==> config.mk <==
export PLATFORM = asap7
export DESIGN_NAME = ipv4_csum_fixup
export DESIGN_NICKNAME = d
export VERILOG_FILES = /design/src/rtl/dec_ttl_pkg.sv /design/src/rtl/ipv4_hdr_csum.sv /design/src/rtl/ipv4_csum_fixup.sv
export SDC_FILE = /design/constraint.sdc
export NUM_CORES = 2
export LEC_CHECK = 0
export BUFFER_PORTS_ARGS = -buffer_cell BUFx2_ASAP7_75t_R
export CAP_MARGIN = 25
export CORE_MARGIN = 2
export CORE_UTILIZATION = 59
export CORNER = TC
export CTS_BUF_LIST = BUFx4_ASAP7_75t_R BUFx8_ASAP7_75t_R
export DETAILED_ROUTE_END_ITERATION = 16
export GPL_TIMING_DRIVEN = 0
export PLACE_DENSITY = 0.88
export SYNTH_ARGS = -nofsm -noshare
export SYNTH_HDL_FRONTEND = slang
export SYNTH_SLANG_ARGS = --single-unit
==> constraint.sdc <==
# times in ps, capacitances in fF
create_clock -name ap_clk -period 1720 [get_ports ap_clk]
set_input_delay 344 -clock ap_clk [delete_from_list [all_inputs] [get_ports ap_clk]]
set_output_delay 344 -clock ap_clk [all_outputs]
set_load 2 [all_outputs]
==> src/rtl/dec_ttl_pkg.sv <==
// Shared types and constants for the XDP dec_ttl pipeline stages.
// Beat payload struct, Ethernet/IPv4 byte offsets, ethertype helper.
package dec_ttl_pkg;

  localparam int unsigned BEAT_DATA_W = 512;
  localparam int unsigned BEAT_KEEP_W = BEAT_DATA_W / 8;
  localparam int unsigned BEAT_USER_W = 48;

  localparam logic [15:0] ETH_TYPE_IPV4 = 16'h0800;
  localparam int unsigned ETH_TYPE_OFF  = 12;
  localparam int unsigned IP_OFF        = 14;
  localparam int unsigned CSUM_OFF      = 24;
  localparam int unsigned IP_HDR_END    = 33;

  localparam int unsigned HDR_BYTES = IP_HDR_END - IP_OFF + 1;
  localparam int unsigned HDR_W     = HDR_BYTES * 8;
  localparam int unsigned HDR_WORDS = HDR_BYTES / 2;
  localparam int unsigned CSUM_WORD = (CSUM_OFF - IP_OFF) / 2;

  localparam logic [7:0] IPV4_VER_IHL5 = 8'h45;

  typedef struct packed {
    logic [BEAT_DATA_W-1:0] tdata;
    logic [BEAT_KEEP_W-1:0] tkeep;
    logic                   tlast;
    logic [BEAT_USER_W-1:0] tuser;
    logic                   qualify;
  } beat_t;

  // True when the Ethernet ethertype field of a first beat is IPv4.
  function automatic logic is_ipv4_eth(input logic [BEAT_DATA_W-1:0] data);
    return {data[8*ETH_TYPE_OFF +: 8], data[8*(ETH_TYPE_OFF+1) +: 8]} == ETH_TYPE_IPV4;
  endfunction

endpackage

==> src/rtl/ipv4_hdr_csum.sv <==
// Combinational IPv4 header checksum over a 20-byte header (byte 0 in the MSBs).
// The checksum field itself is excluded from the sum.
module ipv4_hdr_csum
  import dec_ttl_pkg::*;
(
  input  logic [HDR_W-1:0] hdr,
  output logic [15:0]      csum_c
);

  logic [19:0] acc;
  logic [16:0] fold1;
  logic [15:0] fold2;

  always_comb begin
    acc = '0;
    for (int unsigned k = 0; k < HDR_WORDS; k++) begin
      if (k != CSUM_WORD) begin
        acc = acc + 20'(hdr[HDR_W-1-16*k -: 16]);
      end
    end
    // Two folds cover the worst-case carry out of the 20-bit sum.
    fold1  = 17'(acc[15:0]) + 17'(acc[19:16]);
    fold2  = fold1[15:0] + 16'(fold1[16]);
    csum_c = ~fold2;
  end

endmodule

==> src/rtl/ipv4_csum_fixup.sv <==
// Rewrites the IPv4 header checksum on the first beat of each packet after TTL decrement.
// Registered output slice plus one-entry skid register; 1-cycle latency, full throughput.
module ipv4_csum_fixup
  import dec_ttl_pkg::*;
#(
  parameter int unsigned DATA_W = 512,
  parameter int unsigned USER_W = 48,
  parameter int unsigned CNT_W  = 32
) (
  input  logic                ap_clk,
  input  logic                ap_rst_n,
  input  logic [DATA_W-1:0]   port0_tdata,
  input  logic [DATA_W/8-1:0] port0_tkeep,
  input  logic                port0_tlast,
  input  logic [USER_W-1:0]   port0_tuser,
  input  logic                port0_tvalid,
  output logic                port0_tready,
  output logic [DATA_W-1:0]   port1_tdata,
  output logic [DATA_W/8-1:0] port1_tkeep,
  output logic                port1_tlast,
  output logic [USER_W-1:0]   port1_tuser,
  output logic                port1_tvalid,
  input  logic                port1_tready,
  output logic [CNT_W-1:0]    stat_pkts,
  output logic [CNT_W-1:0]    stat_fixed,
  output logic [CNT_W-1:0]    stat_bypass
);

  logic             in_first_q;
  logic             tready_q;
  beat_t            slice_q;
  logic             slice_valid_q;
  beat_t            skid_q;
  logic             skid_full_q;
  logic             skid_full_nxt_c;
  logic             out_first_q;
  logic [CNT_W-1:0] pkts_q;
  logic [CNT_W-1:0] fixed_q;
  logic [CNT_W-1:0] bypass_q;

  logic [HDR_W-1:0] hdr_c;
  logic [15:0]      csum_c;
  logic             qualify_c;
  beat_t            in_beat_c;
  logic             in_fire_c;
  logic             out_fire_c;
  logic             slice_free_c;

  assign in_fire_c    = port0_tvalid & tready_q;
  assign out_fire_c   = slice_valid_q & port1_tready;
  assign slice_free_c = ~slice_valid_q | port1_tready;

  // IPv4 header bytes in network order, byte IP_OFF landing in the MSBs.
  always_comb begin
    hdr_c = '0;
    for (int unsigned j = 0; j < HDR_BYTES; j++) begin
      hdr_c[HDR_W-1-8*j -: 8] = port0_tdata[8*(IP_OFF+j) +: 8];
    end
  end

  ipv4_hdr_csum u_csum (
    .hdr    (hdr_c),
    .csum_c (csum_c)
  );

  assign qualify_c = in_first_q
                   && is_ipv4_eth(port0_tdata)
                   && (port0_tdata[8*IP_OFF +: 8] == IPV4_VER_IHL5)
                   && (&port0_tkeep[IP_HDR_END:0]);

  // Input beat with the checksum patched in when the packet qualifies.
  always_comb begin
    in_beat_c         = '0;
    in_beat_c.tdata   = port0_tdata;
    in_beat_c.tkeep   = port0_tkeep;
    in_beat_c.tlast   = port0_tlast;
    in_beat_c.tuser   = port0_tuser;
    in_beat_c.qualify = qualify_c;
    if (qualify_c) begin
      in_beat_c.tdata[8*CSUM_OFF +: 8]     = csum_c[15:8];
      in_beat_c.tdata[8*(CSUM_OFF+1) +: 8] = csum_c[7:0];
    end
  end

  assign skid_full_nxt_c = slice_free_c ? 1'b0 : (skid_full_q | in_fire_c);

  // Output slice, skid register and registered ready.
  always_ff @(posedge ap_clk or negedge ap_rst_n) begin
    if (!ap_rst_n) begin
      slice_q       <= '0;
      slice_valid_q <= 1'b0;
      skid_q        <= '0;
      skid_full_q   <= 1'b0;
      tready_q      <= 1'b0;
      in_first_q    <= 1'b1;
    end else begin
      if (in_fire_c) begin
        in_first_q <= port0_tlast;
      end
      if (slice_free_c) begin
        if (skid_full_q) begin
          slice_q       <= skid_q;
          slice_valid_q <= 1'b1;
        end else begin
          slice_valid_q <= in_fire_c;
          if (in_fire_c) begin
            slice_q <= in_beat_c;
          end
        end
      end else if (in_fire_c) begin
        skid_q <= in_beat_c;
      end
      skid_full_q <= skid_full_nxt_c;
      tready_q    <= ~skid_full_nxt_c;
    end
  end

  // Statistics counted on the output handshake of each first beat.
  always_ff @(posedge ap_clk or negedge ap_rst_n) begin
    if (!ap_rst_n) begin
      out_first_q <= 1'b1;
      pkts_q      <= '0;
      fixed_q     <= '0;
      bypass_q    <= '0;
    end else if (out_fire_c) begin
      out_first_q <= slice_q.tlast;
      if (out_first_q) begin
        pkts_q <= pkts_q + CNT_W'(1);
        if (slice_q.qualify) begin
          fixed_q <= fixed_q + CNT_W'(1);
        end else if (is_ipv4_eth(slice_q.tdata)) begin
          bypass_q <= bypass_q + CNT_W'(1);
        end
      end
    end
  end

  assign port0_tready = tready_q;
  assign port1_tdata  = slice_q.tdata;
  assign port1_tkeep  = slice_q.tkeep;
  assign port1_tlast  = slice_q.tlast;
  assign port1_tuser  = slice_q.tuser;
  assign port1_tvalid = slice_valid_q;
  assign stat_pkts    = pkts_q;
  assign stat_fixed   = fixed_q;
  assign stat_bypass  = bypass_q;

endmodule

==> summary by stage <==
Synthesis
In the synthesized netlist, the cells that appear most often are DFFASRHQNx1 (1353), BUFx2 (1053), INVx1 (924), AO21x1 (648), NOR2x1 (646). The register bit count reported by yosys is 1353. The fraction of registers with async set/reset is 100%.

The synthesized netlist cell count is 7115. The count of cell types in the netlist is 37. The top cell type's share of synthesized area is between 40% and 50%. The mean instance size in the synthesized netlist is 0.144 µm². Sequential elements use 50.0% of the synthesized area.

The cell taking the most area after synthesis is DFFASRHQNx1. The most used flip-flop cell after synthesis is DFFASRHQNx1. The most frequent cell after synthesis is DFFASRHQNx1. Yosys attributes the largest share of cell area to DFFASRHQNx1 (50%), BUFx2 (7.5%), AOI21x1 (7.2%), OA211x2 (7.2%), AO21x1 (5.5%). For this run, the number of Yosys warnings is 1.

The synthesized area is around 0.0010 mm².

Timing
The worst clock skew is 9.61 ps. In this run the tightest slew margin relative to its limit is between 10% and 20%. The number of endpoints failing setup at the final stage is 0. For this run, the top clock speed supported by timing is about 650 MHz. The slew of the pin with the lowest slew margin is approximately 270 ps. The sum of negative setup slack is 0 ps. The clock period could shrink to 1542 ps. Setup repair after global routing left no endpoint under its margin. Once routing completed, OpenROAD measured the worst setup slack at 178 ps. The final count of pins violating max slew is 0. The tightest hold path in the finished design has a slack of between 50 and 60 ps. The part of the cycle the worst path needs is 89.6%. The final number of hold-violating endpoints is 0.

Hold path
In this run the worst hold path is classified as reg2reg.

Placed design
Once placement finished, the instance area stood at 0.00120 mm². The final RePlAce weighted congestion is between 0.6 and 0.7. Detailed placement finished with a half-perimeter wire length of around 27 mm. OpenSTA, run right after detailed placement, puts the worst setup slack at 79.6 ps. The count of buffers added on input and output ports is 1344.

The post-placement cell count is 10200.

Die
The die is 45.7 µm tall. The standard cell core area is between 0.0015 and 0.002 mm². The starting density of the core is 59.7%. The die covers 0.00209 mm².

The die width is 45.7 µm. The number of top-level pins is 1352. Row generation in the floorplan step produced 153 rows.

Final layout
The fraction of final layout cells sized beyond drive strength 1 is 36.6%. The number of antenna diodes in the final layout is 0. Cells fill 72.4% of the core in the end. The non-filler instance count after layout is 10500. The layout-stage area growth over the synthesis result is 21.3%. For this run, the post-layout net count is 10700. Once layout is done, the placed cells without fillers occupy approximately 0.0012 mm². The fill cell instance count of the final layout is 7901.

Clock tree
The number of buffers created by CTS is approximately 160. Gates resized during post-CTS repair numbered 0. The clock net in this run drives a total of 1353 sinks. Clock-pin slew was measured on the worst setup and hold paths at 15 ps. Counting along the longest clock path gives a buffer depth of 3.

The number of H-tree branching levels is 4. CTS placed an instance of BUFx8 at the clock tree root. For this design, the CTS-stage hold fixing added 0 buffers.

The later-pin clock latency in the skew report is about 110 ps. After clock tree synthesis, the setup repair step added 0 buffers. TritonCTS built the clock tree.

GRT
The via count of the first global-routing pass was roughly 71000. The pin count of the biggest net entering global routing is 100. The overall track demand over capacity in global routing is 18.2%. The global-route wire length before repair is approximately 46 mm. The remaining global-route overflow is 0.

Setup path
Of all nets on the critical path, the largest fanout is 10. The critical path capture point type is a register. Data on the critical path arrives at its endpoint at approximately 1600 ps. The peak per-stage delay on the critical path is 123 ps. Data on the critical path is required at its endpoint by 1803 ps. The startpoint class of the critical path is an input port. Among all stages on the critical path, the largest delay is contributed by FAx1. The critical path in this run is classified as in2reg. The cell repeated most along the worst path is MAJx2.

Run
The max-cap check violation count is 0.

Route
The amount of wire on M3 after detailed routing is 14.8 mm. The detailed router finished its first iteration with 2361 violations. The routed design has 32.9 mm of wire. The detail-routed net length per standard cell is between 3 and 4 µm. The DRC violation count after routing is 0.

For this block, the via count after detailed routing is a little over 80000. The routed design uses 6.94 mm of M4 wire. The per-cell via count in the routed design is 7.68. The number of iterations in the first detailed-routing pass is 5. The detail route stage leaves a number of antenna-violating nets equal to 0. The routed length on M2 is 8.26 mm.

Power
Total power for the finished layout comes to 3.95 mW. The worst-case IR drop observed on VDD is roughly 0.0029 V. The static leakage is 810 nW. Power spread over the standard cell area amounts to 3170 mW/mm².

Status
The flow ran to the end, and the final reports show no timing, DRC or antenna violations.
[final timing paths]
check,startpoint,end,slack (ps),depth (start not counted)
min in group asynchronous,ap_rst_n,port1_tdata[338],229,1
min reg2reg,port1_tdata[2],port1_tdata[2],57,1
max reg2reg,slice_q[0],stat_fixed[31],978,13
max,port0_tdata[120],port1_tdata[207],178,35
max in group asynchronous,ap_rst_n,port1_tdata[69],935,7
min,port1_tdata[2],port1_tdata[2],57,1
[where the power goes]
part	internal, mW	switching, mW
Combinational	0.853	0.916
Sequential	1.18	0.201
Clock	0.451	0.341
[registers in the layout (all words and copies together) (netlist names)]
register      flops
port1_tlast       1
port1_tvalid      1
port1_tkeep      64
port0_tready      1
stat_pkts        32
skid_q          626
port1_tuser      48
skid_full_q       1
slice_q           1
stat_fixed       32
port1_tdata     512
out_first_q       1
in_first_q        1
stat_bypass      32
[kinds of logic (layout without fill, tap and decap cells)]
logic type	count (synthesis)	in the layout	share of synthesized area (%)
xor gates and xnor gates	138	138	2.16
DFF	1353	1353	50.0
AOI/OAI and AO/OA	2020	2020	21.3
other	1	1353	0.00426
and+or+nand+nor	1508	1508	13.0
buffers and inverters	1978	3610	11.4
adders and majority gates	117	117	2.18
[critical path: cells and delay by family]
| kind | cells | cell delay (ps) |
|---|---|---|
| buffers and inverters | 3 | 84 |
| AO/OA/AOI/OAI | 8 | 224 |
| adder cells (fa/ha/maj) | 11 | 537 |
| AND/OR/NAND/NOR | 9 | 261 |
| XOR/XNOR | 4 | 166 |
[cell usage in the layout, fill, tap and decap left out, drive strengths merged, types with 33 or more instances in the layout]
cell type  netlist  routed
INV            924     940
NAND2          540     540
XNOR2          112     112
OAI21           33      33
TIEHI            1    1353
AO21           648     648
AND2            60      60
OR3             44      44
OA211          632     632
NOR2           646     646
DFFASRHQN     1353    1353
FA              97      97
OR2            127     127
AOI21          632     632
BUF           1054    2667
[final cells by class]
cell class / count / area (µm²) / share of cell area (%)
plain buffers: 1054 / 76.9 / 6.17
clock buffers: 253 / 40.5 / 3.25
clock inverters: 19 / 2.39 / 0.192
inverters: 924 / 40.4 / 3.25
multi-input cells: 3783 / 396 / 31.8
flip-flops and latches: 1353 / 513 / 41.2
well taps: 383 / 11.2 / 0.897
tie cells: 1353 / 59.2 / 4.75
repair buffers: 1360 / 105 / 8.44
[routing by layer]
layer  vias to the layer above  GRT usage (%)  part of all wire, %
M7                           -         0.0684                0.058
M6                           6          0.148                 0.39
M5                         102           8.88                  8.2
M4                        1526           11.6                   21
M3                        9161           34.1                   45
M2                       43100           36.2                   25
M1                       26600              -                    -
Power figures use the tool's default switching activity.
